**src/rtl/keypad_scan_debounce.sv**
```systemverilog
// 4x4 matrix keypad column scanner with press/release debounce and a one-cycle valid pulse per key.
// Defining KEY_REPEAT_EN adds auto-repeat pulses every REPEAT_CYCLES cycles while a key stays held.
module keypad_scan_debounce #(
    parameter int SCAN_CYCLES     = 1000,
    parameter int DEBOUNCE_CYCLES = 20000,
    parameter int REPEAT_CYCLES   = 400000
) (
    input  logic       clk,
    input  logic       reset,
    input  logic [3:0] rows_sync,
    output logic [3:0] cols,
    output logic [3:0] key_code,
    output logic       key_valid,
    output logic       key_held
);
    localparam logic [1:0] ST_SCAN     = 2'd0;
    localparam logic [1:0] ST_DEBOUNCE = 2'd1;
    localparam logic [1:0] ST_HELD     = 2'd2;
    localparam logic [1:0] ST_RELEASE  = 2'd3;

    localparam int DW = $clog2(SCAN_CYCLES);
    localparam int CW = $clog2(DEBOUNCE_CYCLES);

    if (SCAN_CYCLES < 2 || DEBOUNCE_CYCLES < 2 || REPEAT_CYCLES < 2) begin : g_param_check
        $error("keypad_scan_debounce: cycle parameters must be at least 2");
    end

    // Index of the lowest active-low row; only consulted when some row is low.
    function automatic logic [1:0] lowest_zero(input logic [3:0] r);
        logic [1:0] idx;
        casez (r)
            4'b???0: idx = 2'd0;
            4'b??01: idx = 2'd1;
            4'b?011: idx = 2'd2;
            default: idx = 2'd3;
        endcase
        return idx;
    endfunction

    logic [1:0]    state_r, state_s;
    logic [1:0]    col_r, col_s;
    logic [1:0]    row_r, row_s;
    logic [DW-1:0] dwell_r, dwell_s;
    logic [CW-1:0] cnt_r, cnt_s;
    logic [3:0]    code_s;
    logic          valid_s;
    logic          held_s;
    logic          row_bit_s;
`ifdef KEY_REPEAT_EN
    localparam int RW = $clog2(REPEAT_CYCLES);
    logic [RW-1:0] rep_r, rep_s;
`endif

    // Next-state logic for the scan/debounce/hold/release sequence.
    always_comb begin
        state_s   = state_r;
        col_s     = col_r;
        row_s     = row_r;
        dwell_s   = dwell_r;
        cnt_s     = cnt_r;
        code_s    = key_code;
        valid_s   = 1'b0;
        held_s    = key_held;
        row_bit_s = rows_sync[row_r];
`ifdef KEY_REPEAT_EN
        rep_s     = rep_r;
`endif
        case (state_r)
            ST_SCAN: begin
`ifdef KEY_REPEAT_EN
                rep_s = '0;
`endif
                // Rows are only trusted on the last dwell cycle, after the column has settled.
                if (dwell_r == DW'(SCAN_CYCLES - 1)) begin
                    dwell_s = '0;
                    if (rows_sync != 4'hF) begin
                        row_s   = lowest_zero(rows_sync);
                        cnt_s   = '0;
                        state_s = ST_DEBOUNCE;
                    end else begin
                        col_s = col_r + 2'd1;
                    end
                end else begin
                    dwell_s = dwell_r + DW'(1);
                end
            end
            ST_DEBOUNCE: begin
                if (row_bit_s) begin
                    state_s = ST_SCAN;
                    dwell_s = '0;
                    cnt_s   = '0;
                end else if (cnt_r == CW'(DEBOUNCE_CYCLES - 1)) begin
                    code_s  = {row_r, col_r};
                    valid_s = 1'b1;
                    held_s  = 1'b1;
                    cnt_s   = '0;
                    state_s = ST_HELD;
                end else begin
                    cnt_s = cnt_r + CW'(1);
                end
            end
            ST_HELD: begin
                if (row_bit_s) begin
                    cnt_s   = '0;
                    state_s = ST_RELEASE;
                end else begin
`ifdef KEY_REPEAT_EN
                    if (rep_r == RW'(REPEAT_CYCLES - 1)) begin
                        rep_s   = '0;
                        valid_s = 1'b1;
                    end else begin
                        rep_s = rep_r + RW'(1);
                    end
`else
                    cnt_s = cnt_r;
`endif
                end
            end
            ST_RELEASE: begin
                // The repeat counter is left untouched here so a release glitch resumes it.
                if (!row_bit_s) begin
                    cnt_s   = '0;
                    state_s = ST_HELD;
                end else if (cnt_r == CW'(DEBOUNCE_CYCLES - 1)) begin
                    held_s  = 1'b0;
                    col_s   = col_r + 2'd1;
                    cnt_s   = '0;
                    dwell_s = '0;
                    state_s = ST_SCAN;
                end else begin
                    cnt_s = cnt_r + CW'(1);
                end
            end
            default: begin
                state_s = ST_SCAN;
                dwell_s = '0;
                cnt_s   = '0;
            end
        endcase
    end

    // State and registered outputs, with synchronous reset overriding everything.
    always_ff @(posedge clk) begin
        if (reset) begin
            state_r   <= ST_SCAN;
            col_r     <= 2'd0;
            row_r     <= 2'd0;
            dwell_r   <= '0;
            cnt_r     <= '0;
            cols      <= 4'b1110;
            key_code  <= 4'h0;
            key_valid <= 1'b0;
            key_held  <= 1'b0;
`ifdef KEY_REPEAT_EN
            rep_r     <= '0;
`endif
        end else begin
            state_r   <= state_s;
            col_r     <= col_s;
            row_r     <= row_s;
            dwell_r   <= dwell_s;
            cnt_r     <= cnt_s;
            cols      <= ~(4'b0001 << col_s);
            key_code  <= code_s;
            key_valid <= valid_s;
            key_held  <= held_s;
`ifdef KEY_REPEAT_EN
            rep_r     <= rep_s;
`endif
        end
    end

endmodule

```
**config.mk**
```make
export PLATFORM = ihp-sg13g2
export DESIGN_NAME = keypad_scan_debounce
export DESIGN_NICKNAME = d
export VERILOG_FILES = /design/src/rtl/keypad_scan_debounce.sv
export SDC_FILE = /design/constraint.sdc
export NUM_CORES = 1
export LEC_CHECK = 0
export CORE_AREA = 35 35 144 147
export CTS_CLUSTER_SIZE = 8
export DETAILED_ROUTE_END_ITERATION = 6
export DIE_AREA = 0 0 179 182
export DONT_BUFFER_PORTS = 1
export SYNTH_ARGS = -nofsm -noshare
export SYNTH_HDL_FRONTEND = slang
export SYNTH_SLANG_ARGS = --single-unit
```
**constraint.sdc**
```tcl
create_clock -name clk -period 2.2 [get_ports clk]
set_input_delay 0.33 -clock clk [delete_from_list [all_inputs] [get_ports clk]]
set_output_delay 0.33 -clock clk [all_outputs]
set_load 0.02 [all_outputs]
```
=== Word level (Yosys, flattened, before mapping) ===
Cells that the tools add are included.

* Flip-flop bits (word level): 41
* Input bits: 6

* $add $sub $neg: 3
* $lt $le $gt $ge: 1
* Equality and inequality tests: 18
* Shift operators: 1
* Muxes and demuxes: 34
* Bitwise logic cells: 4
* Reductions and logical operators: 10

{| class="wikitable"
|+ Operator list
! operator !! count
|-
| 15-bit 2-to-1 mux || 6
|-
| 15-bit one-hot mux with 4 select lines || 1
|-
| 10-bit 2-to-1 mux || 4
|-
| 10-bit one-hot mux with 3 select lines || 1
|-
| 2-bit 2-to-1 mux || 11
|-
| 2-bit inequality test, second input constant || 8
|-
| 15-bit by 1-bit adder with 15-bit output, second input constant || 1
|-
| 15-bit equality test, second input constant || 1
|-
| 10-bit by 1-bit adder with 10-bit output, second input constant || 1
|-
| 10-bit equality test, second input constant || 1
|-
| 5-bit AND reduction || 2
|-
| 3-bit AND reduction || 3
|-
| 2-bit one-hot mux with 4 select lines || 1
|-
| 1-bit 2-to-1 mux || 6
|-
| 3-bit inequality test, second input constant || 2
|-
| 2-bit one-hot mux with 3 select lines || 1
|-
| 2-bit by 1-bit equality test with 1-bit output, second input constant || 2
|-
| 2-bit equality test, second input constant || 2
|-
| 4-bit inequality test, second input constant || 1
|-
| 4-bit inverter || 1
|-
| 2-bit one-hot mux with 2 select lines || 1
|-
| 4-bit AND reduction || 1
|-
| 1-bit by 2-bit << shifter with 4-bit output, first input constant || 1
|-
| 3-bit by 2-bit equality test with 1-bit output, second input constant || 1
|-
| 9 further kinds || 11
|}

=== Logic depth before layout (Yosys ltp) ===
Gate-level depths: netlist of run 1.

* Depth in word-level cells: 6
* Depth in mapped cells: 8
* Gate-level depth less buffers: 6

=== Worst setup path after synthesis of run 1 ===
No wires, ideal clock.

* Kind: input -> register
* From: input rows_sync[3]
* To: register key_code[3]
* Library setup time: 117 ps
* Arrival time: 1206 ps
* Required time: 2083 ps
* Slack: 877 ps
* Stages on the path: 7
* Path buffers: 2
* Cell sequence: mux4_1 > buf_2 > nor2_1 > and4_1 > buf_1 > mux2_1 > and2_1

* Cells in the longest elaborated chain, start to end: 4

{| class="wikitable"
|+ Ends and longest elaborated chain
! what !! line !! text
|-
| start, declared || 10 || <nowiki>input logic [3:0] rows_sync,</nowiki>
|-
| 1-bit binary-select mux with 2-bit select || 64 || <nowiki>row_bit_s = rows_sync[row_r];</nowiki>
|-
| 1-bit 2-to-1 mux (implied by the code) || 64 ||
|-
| 1-bit inverter (no source line) || n/a ||
|-
| 3-bit AND reduction (no source line) || n/a ||
|-
| end signal, assigned || 164 || <nowiki>key_code <= code_s;</nowiki>
|-
| end, declared || 12 || <nowiki>output logic [3:0] key_code,</nowiki>
|}

Every way passes these cells. The select of a mux whose other input is x is not followed.
A chain may end at the register's enable or synchronous reset.

=== Worst setup path in the final report of run 1 ===
* From: register row_r[0]
* To: register cnt_r[5]

* Cells in the longest elaborated chain, start to end: 4
* Elaborated cells on any way between the ends: 7
* Classes of those cells: eq/ne: 1; mux: 5; reduce/logical: 1

{| class="wikitable"
|+ Ends and longest elaborated chain
! what !! line !! text
|-
| start, declared || 42 || <nowiki>logic [1:0] row_r, row_s;</nowiki>
|-
| start signal, assigned || 160 || <nowiki>row_r <= row_s;</nowiki>
|-
| 1-bit binary-select mux with 2-bit select * || 64 ||
|-
| 1-bit 2-to-1 mux (implied by the code) * || 64 ||
|-
| 15-bit 2-to-1 mux (tied with other cells) || 121 || <nowiki>if (!row_bit_s) begin</nowiki>
|-
| 15-bit one-hot mux with 4 select lines / 3-bit AND reduction (equally long branches) || n/a ||
|-
| end signal, assigned || 162 || <nowiki>cnt_r <= cnt_s;</nowiki>
|-
| end, declared || 44 || <nowiki>logic [CW-1:0] cnt_r, cnt_s;</nowiki>
|}

Every way passes the cells marked *; elsewhere a longest branch is shown, timed or not. The select of a mux whose other input is x is not followed.

==> flow_summary.json, run 1 <==
{
  "max_slew.worst_pin.slew_ns": 0.314,
  "start_util_pct": 36.9,
  "cts.clk_slew.worst_paths_ns": 0.05,
  "clock_latency_ns": 0.22,
  "viasPerCell": 5.79,
  "routed_wl_um": 6640,
  "post-cts-setup-buffers": 0,
  "cts.htree.levels": 3,
  "fp.dieW_um": 179,
  "crit_type": "reg -> reg",
  "synth.most_common_cell": "dfrbpq_1",
  "synthMuxAreaShare_pct": 3.88,
  "max_freq_ghz": 0.593,
  "wl_metal3_um": 3040,
  "fin_skew_ns": 0.00623,
  "arrival_ns": 1.79,
  "status": "completed",
  "hold_viol_final": 0,
  "seq_area_frac_synth_pct": 47.2,
  "fin_ws_ns": 0.514,
  "grt_first_pass_wirelength_um": 11000,
  "min_period_ns": 1.69,
  "ys_ff_latch": 41,
  "vias": 1800,
  "wl_per_cell_um": 21.3,
  "io_buffers": 0,
  "clock-sinks": 41,
  "setup_tns_ns": 0,
  "min_path_type": "in -> reg",
  "nets": 312,
  "cts_hold_buf": 0,
  "synth_top_cell_by_area": "dfrbpq_1",
  "cts_made_buffers": 9,
  "netlist.area_leader.share_pct": 47.2,
  "clk_path_buf_depth": 2,
  "grt_pass1_vias": 1795,
  "pre_cts_ws_ns": 0.515,
  "powerDensity_nw_per_um2": 296,
  "metal4WireLength_um": 133,
  "rsz0062_at_grt": "no",
  "setup_viol": 0,
  "overflow": 0,
  "synth_common_cells": "dfrbpq_1, nor2_1, xnor2_1",
  "drt_iter0_markers": 98,
  "synth_compound_area_share_pct": 7.08,
  "critPathLaunchType": "register",
  "ant_nets": 0,
  "syn_to_final_growth_pct": 9.39,
  "max-slew-margin-rel_pct": 87.5,
  "dp_hpwl_um": 5240,
  "drive_gt1_share_pct": 4.50,
  "synth_comb_area_leader": "simple AND/OR/NAND/NOR gates",
  "yosys.area_share.simple_pct": 29.2,
  "required_ns": 2.30,
  "yosysWarnings": 1,
  "end_kind": "register",
  "grt_usage_pct": 2.89,
  "grt_max_degree": 14,
  "drc": 0,
  "drv_fanout": 0,
  "rows": 28,
  "antenna_found_initial": 0,
  "netlist_area_um2": 4250,
  "dieHeight_um": 182,
  "syn_inst": 259,
  "post_cts_resized": 0,
  "ios": 16,
  "top_layer_used": "Metal4",
  "wl_metal2_um": 3460,
  "drv_cap": 0,
  "synth_cell_types": 31,
  "synth_xor_area_share_pct": 7.51,
  "ir_drop_mv": 1.95,
  "first_pass_iters": 4,
  "cts_tree": "done",
  "dieArea_um2": 32600,
  "tapcell.inserted": 0,
  "synth_area_leaders": "dfrbpq_1, xnor2_1, nor2_1, nand3_1, mux2_1",
  "cts_root_buffer": "buf_4",
  "fin_crit_sh_pct": 76.6,
  "crit_fanout": 8,
  "diodes": 0,
  "maxSlewViolCount": 0,
  "ys.flop_type": "dfrbpq_1",
  "place_congestion": 0.483,
  "design.core.area_um2": 11500,
  "leakage_nw": 445,
  "syn_area_per_cell_um2": 16.4
}
## worst max-delay path: stages, from the launching register on
cell and delay, ns:
dfrbpq_1 0.25, mux4_1 0.29, buf_1 0.16, nor3_2 0.27, buf_1 0.23, nor2_1 0.10
a21o_1 0.19, nor2_1 0.08
## metrics by stage
| stage | utilization (%) | instance area [um2] | power, mW | hold WS (ns) | std cells |
|---|---|---|---|---|---|
| 2_1_floorplan | - | 4540 | 1.05 | 0.278 | 299 |
| 3_3_place_gp | 38.9 | 4480 | 1.06 | 0.298 | 295 |
| 3_5_place_dp | 38.9 | 4480 | 1.06 | 0.295 | 295 |
| 4_1_cts | 40.3 | 4650 | 1.39 | 0.160 | 311 |
| 5_1_grt | 40.3 | 4650 | 1.43 | 0.140 | 311 |
| 6_report | 40.3 | 4650 | 1.38 | 0.157 | 311 |
## per-layer routing
layer | vias up | global-route usage [%]
Metal3 | 36 | 4.77
Metal4 | 0 | 0
Metal5 | - | 0
Metal1 | 991 | -
Metal2 | 773 | 6.97
## sequential cells by signal (all words and copies together), names as in the netlist
| register | cells |
|---|---|
| cnt_r | 15 |
| key_valid | 1 |
| state_r | 2 |
| cols | 4 |
| key_code | 4 |
| dwell_r | 10 |
| row_r | 2 |
| key_held | 1 |
| col_r | 2 |
## power by group
part	total [mW]	switching (mW)	internal, mW
registers	1.01	0.00566	1.01
clock network	0.334	0.174	0.160
logic	0.0321	0.0220	0.0101
total	1.38	0.201	1.18
## cells by family after synthesis
family                 count (synthesis)
XOR/XNOR                              22
other                                  1
AND/OR/NAND/NOR                      131
buffers and inverters                 28
flip-flops                            41
AO/OA/AOI/OAI                         28
multiplexers                           8
## placed cells by master, fill, tap and decap left out, types with 10 or more instances in the layout
cell	count
buf_1	10
nor4_1	10
dfrbpq_1	41
inv_1	21
and2_1	12
nor2_1	28
nand2_1	17
xnor2_1	19
nand3_1	17
tiehi	41
## final cells by class
type / instances / area [um2]
Fill cell: 707 / 6880
Multi-Input combinational cell: 189 / 2030
Sequential cell: 41 / 2010
Tie cell: 41 / 298
Clock buffer: 9 / 131
Inverter: 14 / 76.2
Timing Repair Buffer: 10 / 72.6
Clock inverter: 7 / 38.1
## final timing paths
path / slack [ns] / endpoint / from / depth (start not counted)
hold / removal: 0.16 / dwell_r[0] / reset / 1
hold reg to reg: 0.32 / cols[3] / col_r[1] / 1
setup / recovery: 0.51 / cnt_r[5] / row_r[0] / 7
setup reg to reg: 0.51 / cnt_r[5] / row_r[0] / 7
Power figures use the tool's default switching activity.
==> inputs of run 2 (changes only) <==
==> constraint.sdc (replaced) <==
create_clock -name clk -period 1.75 [get_ports clk]
set_input_delay 0.2625 -clock clk [delete_from_list [all_inputs] [get_ports clk]]
set_output_delay 0.2625 -clock clk [all_outputs]
set_load 0.02 [all_outputs]
==> flow_summary.json, run 2 (synthesis results as in run 1) <==
{
  "post-cts-setup-buffers": 0,
  "seq_area_um2": 2010,
  "place_congestion": 0.482,
  "vias": 1788,
  "tapcell.inserted": 0,
  "io_buffers": 0,
  "dieArea_um2": 32600,
  "grt_usage_pct": 2.97,
  "cts.clk_slew.worst_paths_ns": 0.05,
  "crit_type": "reg -> reg",
  "nFillCells": 722,
  "place_area_um2": 4520,
  "viasPerCell": 5.69,
  "grt_max_degree": 14,
  "drc": 0,
  "critPathLaunchType": "register",
  "drv_fanout": 0,
  "ios": 16,
  "fp.dieW_um": 179,
  "finalInstanceArea_um2": 4690,
  "min_path_type": "in -> reg",
  "max_freq_ghz": 0.632,
  "layout_common_cells": "dfrbpq_1, tiehi, nor2_1, inv_1, xnor2_1",
  "min_period_ns": 1.58,
  "start_util_pct": 36.9,
  "multi_input_area_um2": 2030,
  "arrival_ns": 1.70,
  "cts.htree.levels": 3,
  "cts_tree": "done",
  "largest-register": "cnt_r",
  "routed_wl_um": 6680,
  "powerDensity_nw_per_um2": 369,
  "clk_path_buf_depth": 2,
  "dp_hpwl_um": 5140,
  "setup_viol": 0,
  "antenna_found_initial": 0,
  "setup_tns_ns": 0,
  "max-slew-margin-rel_pct": 86.2,
  "cts_made_buffers": 9,
  "cts_hold_buf": 0,
  "ant_nets": 0,
  "syn_to_final_growth_pct": 10.3,
  "clock_latency_ns": 0.23,
  "wl_metal3_um": 3020,
  "clock-sinks": 41,
  "ir_drop_mv": 4.15,
  "fin_skew_ns": 0.00440,
  "rows": 28,
  "drive_gt1_share_pct": 4.78,
  "drv_cap": 0,
  "nets": 315,
  "leakage_nw": 439,
  "cts_root_buffer": "buf_4",
  "grt_first_pass_wirelength_um": 11100,
  "fin_crit_sh_pct": 90.4,
  "end_kind": "register",
  "hold_viol_final": 0,
  "required_ns": 1.86,
  "max_slew.worst_pin.slew_ns": 0.347,
  "diodes": 0,
  "crit_fanout": 7,
  "post_cts_resized": 0,
  "rsz0062_at_grt": "no",
  "drt_iter0_markers": 52,
  "status": "completed",
  "metal4WireLength_um": 92,
  "reg_top3": "cnt_r: 15 flops, dwell_r: 10 flops",
  "wl_metal2_um": 3570,
  "overflow": 0,
  "maxSlewViolCount": 0,
  "first_pass_iters": 4,
  "wl_per_cell_um": 21.3,
  "grt_pass1_vias": 1800,
  "largest_reg_flops": 15,
  "design.core.area_um2": 11500,
  "dieHeight_um": 182
}
-- run 2: changes by cell type in the layout (fill, tap and decap cells not counted) --
cell | previous run | this run
buf_8 | 0 | 1
buf_1 | 10 | 12
-- run 2: final cells by class --
class | count | share of cell area [%]
clock buffer | 9 | 2.79
clock inverter | 7 | 0.813
inverter | 14 | 1.63
multi-input combinational | 189 | 43.2
sequential | 41 | 42.8
tie | 41 | 6.35
timing repair buffer | 13 | 2.36
-- run 2: worst max-delay path: stages, from the launching register on --
cell      delay [ns]
dfrbpq_1        0.21
nand4_1         0.24
nor4_2          0.21
nand3_1         0.29
buf_1           0.18
a221oi_1        0.17
xnor2_1         0.13
nor2_1          0.05
-- run 2: power breakdown --
part	total [mW]	switching, mW	internal [mW]
Sequential	1.27	0.00671	1.27
Clock	0.417	0.216	0.201
Combinational	0.0409	0.0279	0.0130
-- run 2: stage by stage --
step	std cells	total power [mW]	hold WS, ns	utilization (%)	setup WS [ns]
detailed placement	298	1.33	0.313	39.2	0.184
finish	314	1.73	0.0858	40.7	0.168
CTS	314	1.75	0.0751	40.7	0.165
global placement	298	1.33	0.306	39.2	0.233
floorplan	299	1.32	0.278	-	0.476
global route	314	1.80	0.0644	40.7	0.00764
-- run 2: final timing paths --
check        depth (start not counted)  slack (ns)  startpoint          to
max                                  7        0.17    cnt_r[2]  dwell_r[9]
min                                  1        0.09       reset    row_r[0]
max reg2reg                          7        0.17    cnt_r[2]  dwell_r[9]
min reg2reg                          1        0.33    col_r[1]     cols[3]
-- run 2: metal layers --
metal   vias up  part of all wire [%]  GRT usage [%]
Metal5        -                     0              0
Metal4        0                   1.4              0
Metal1      994                     -              -
Metal2      774                    53           7.28
Metal3       20                    45           4.82
==> inputs of run 3 (changes only) <==
--- a/config.mk
+++ b/config.mk
@@ -5,10 +5,11 @@
 export SDC_FILE = /design/constraint.sdc
 export NUM_CORES = 1
 export LEC_CHECK = 0
-export CORE_AREA = 35 35 144 147
+export ABC_AREA = 1
+export CORE_AREA = 35 35 138 141
 export CTS_CLUSTER_SIZE = 8
 export DETAILED_ROUTE_END_ITERATION = 6
-export DIE_AREA = 0 0 179 182
+export DIE_AREA = 0 0 173 176
 export DONT_BUFFER_PORTS = 1
 export SYNTH_ARGS = -nofsm -noshare
 export SYNTH_HDL_FRONTEND = slang
==> flow_summary.json, run 3 <==
{
  "final_cells": 310,
  "post_cts_resized": 0,
  "drv_cap": 0,
  "syn_inst": 252,
  "vias": 1657,
  "ys.flop_type": "dfrbpq_1",
  "cts.htree.levels": 3,
  "cp_common_cell": "nand2_1",
  "r2r_slack_ns": 0.33,
  "antenna_found_initial": 0,
  "r2r-start": "row_r[0]",
  "leakage_nw": 399,
  "first_pass_iters": 4,
  "place_congestion": 0.500,
  "clock-sinks": 41,
  "dp_hpwl_um": 4570,
  "setup_viol": 0,
  "dieArea_um2": 30400,
  "crit_start": "row_r[0]",
  "drv_fanout": 0,
  "synth_area_leaders": "dfrbpq_1, nor2_1, nor3_1, inv_1, a21oi_1",
  "io_buffers": 0,
  "fin_crit_sh_pct": 81.2,
  "synth_cell_types": 26,
  "max-slew-margin-rel_pct": 86.7,
  "clk_path_buf_depth": 2,
  "synth_top_cell_by_area": "dfrbpq_1",
  "end_kind": "register",
  "powerDensity_nw_per_um2": 401,
  "yosysWarnings": 1,
  "crit_buf_inv": 0,
  "maxSlewViolCount": 0,
  "final_common_cell": "inv_1",
  "fp.dieW_um": 173,
  "cts.clk_slew.worst_paths_ns": 0.05,
  "max_slew.worst_pin.slew_ns": 0.332,
  "required_ns": 1.84,
  "rows": 27,
  "hp-start": "reset",
  "grt_first_pass_wirelength_um": 9500,
  "setup_tns_ns": 0,
  "netlist_area_um2": 3790,
  "cp_cell_sequence": "a21oi_1, o21ai_1, nand3_1, o21ai_1, nand2_1, nand2_1, nand2_1, a221oi_1",
  "diodes": 0,
  "arrival_ns": 1.51,
  "slowest_stage": "o21ai_1",
  "clock_latency_ns": 0.23,
  "cts_made_buffers": 9,
  "dieHeight_um": 176,
  "cts_root_buffer": "buf_4",
  "drc": 0,
  "seq_area_frac_synth_pct": 53.0,
  "p_total_mw": 1.71,
  "ios": 16,
  "p_int_mw": 1.47,
  "fin_skew_ns": 0.00774,
  "synth.most_common_cell": "dfrbpq_1",
  "grt_max_degree": 12,
  "rsz0062_at_grt": "no",
  "ant_nets": 0,
  "layout_common_cells": "inv_1, dfrbpq_1, tiehi, nor2_1, nand2_1",
  "syn_to_final_growth_pct": 12.1,
  "overflow": 0,
  "wl_per_cell_um": 18.8,
  "grt_usage_pct": 2.71,
  "cts_hold_buf": 0,
  "grt_pass1_vias": 1623,
  "power.switching_mw": 0.240,
  "netlist.area_leader.share_pct": 53.0,
  "design.core.area_um2": 10500,
  "ir_drop_mv": 3.56,
  "post-cts-setup-buffers": 0,
  "cp_top_family": "compound AO/OA/AOI/OAI gates",
  "min_period_ns": 1.42,
  "largest_reg_flops": 15,
  "critPathLaunchType": "register",
  "synth_common_cells": "dfrbpq_1, inv_1, nor2_1",
  "switching_share_pct": 14.0,
  "drt_iter0_markers": 115,
  "crit_type": "reg -> reg",
  "min_path_type": "in -> reg",
  "ys_ff_latch": 41,
  "tapcell.inserted": 0,
  "cpPeakStageDelay_ns": 0.27,
  "nets": 311,
  "hold_viol_final": 0,
  "max_freq_ghz": 0.704,
  "crit_fanout": 6,
  "start_util_pct": 36.2,
  "status": "completed",
  "routed_wl_um": 5830,
  "placed_cells": 294,
  "largest-register": "cnt_r",
  "seqPwrFrac_pct": 73.9,
  "syn_area_per_cell_um2": 15.0,
  "drive_gt1_share_pct": 9.03,
  "viasPerCell": 5.35,
  "reg_top3": "cnt_r: 15 flops, dwell_r: 10 flops",
  "comb_power_share_pct": 1.7,
  "cts_tree": "done",
  "p_clk_share_pct": 24.4
}
==> run 3: cell types whose count changed after synthesis, moves of 9 or more <==
cell | previous run | this run
inv_1 | 14 | 35
xnor2_1 | 19 | 2
nor3_1 | 9 | 22
a21oi_1 | 9 | 21
o21ai_1 | 9 | 18
==> run 3: power groups by stage <==
stage	Sequential, mW	Combinational [mW]	Clock (mW)
2_1_floorplan	1.28	0.0255	0
3_3_place_gp	1.28	0.0280	0
3_5_place_dp	1.28	0.0277	0
4_1_cts	1.26	0.0278	0.432
5_1_grt	1.26	0.0337	0.472
6_report	1.26	0.0290	0.416
==> run 3: final timing paths <==
kind              cells after the start    endpoint
setup / recovery                      8   cnt_r[10]
setup reg to reg                      8   cnt_r[10]
hold reg to reg                       1     cols[3]
hold / removal                        1  state_r[0]
==> run 3: layer usage <==
metal	share of wire [%]	track usage, %	routed length (um)
Metal2	51	6.24	2950
Metal3	49	4.73	2840
Metal4	0.69	0.0144	40
Metal5	0	0	0
==> run 3: cell families after synthesis <==
family	Yosys count	share of synthesized area, %
xor+xnor	2	0.766
buf+inv	43	6.99
other cells	1	0.191
flops	41	53.0
simple gates	123	28.6
compound gates	42	10.5
==> run 3: worst register-to-register path, stage by stage, from the launching register on <==
cell	delay, ns
dfrbpq_1	0.24
a21oi_1	0.09
o21ai_1	0.06
nand3_1	0.15
o21ai_1	0.27
nand2_1	0.12
nand2_1	0.07
nand2_1	0.15
a221oi_1	0.14
==> run 3: cell type report <==
type / instances / area, um2
clock buffer: 9 / 131
clock inverter: 7 / 38.1
fill: 664 / 6230
inverter: 40 / 227
multi-input combinational: 167 / 1510
sequential: 41 / 2010
tie: 41 / 298
timing repair buffer: 5 / 36.3
==> run 3: metrics by stage <==
| stage | setup WS (ns) | utilization (%) | instance area, um2 | hold slack (ns) |
|---|---|---|---|---|
| after global routing | 0.147 | 40.5 | 4250 | 0.0689 |
| after floorplan | 0.520 | - | 4080 | 0.244 |
| after global placement | 0.306 | 38.9 | 4080 | 0.260 |
| final | 0.329 | 40.5 | 4250 | 0.0876 |
| after CTS | 0.327 | 40.5 | 4250 | 0.0882 |
| after detailed placement | 0.331 | 38.9 | 4080 | 0.253 |
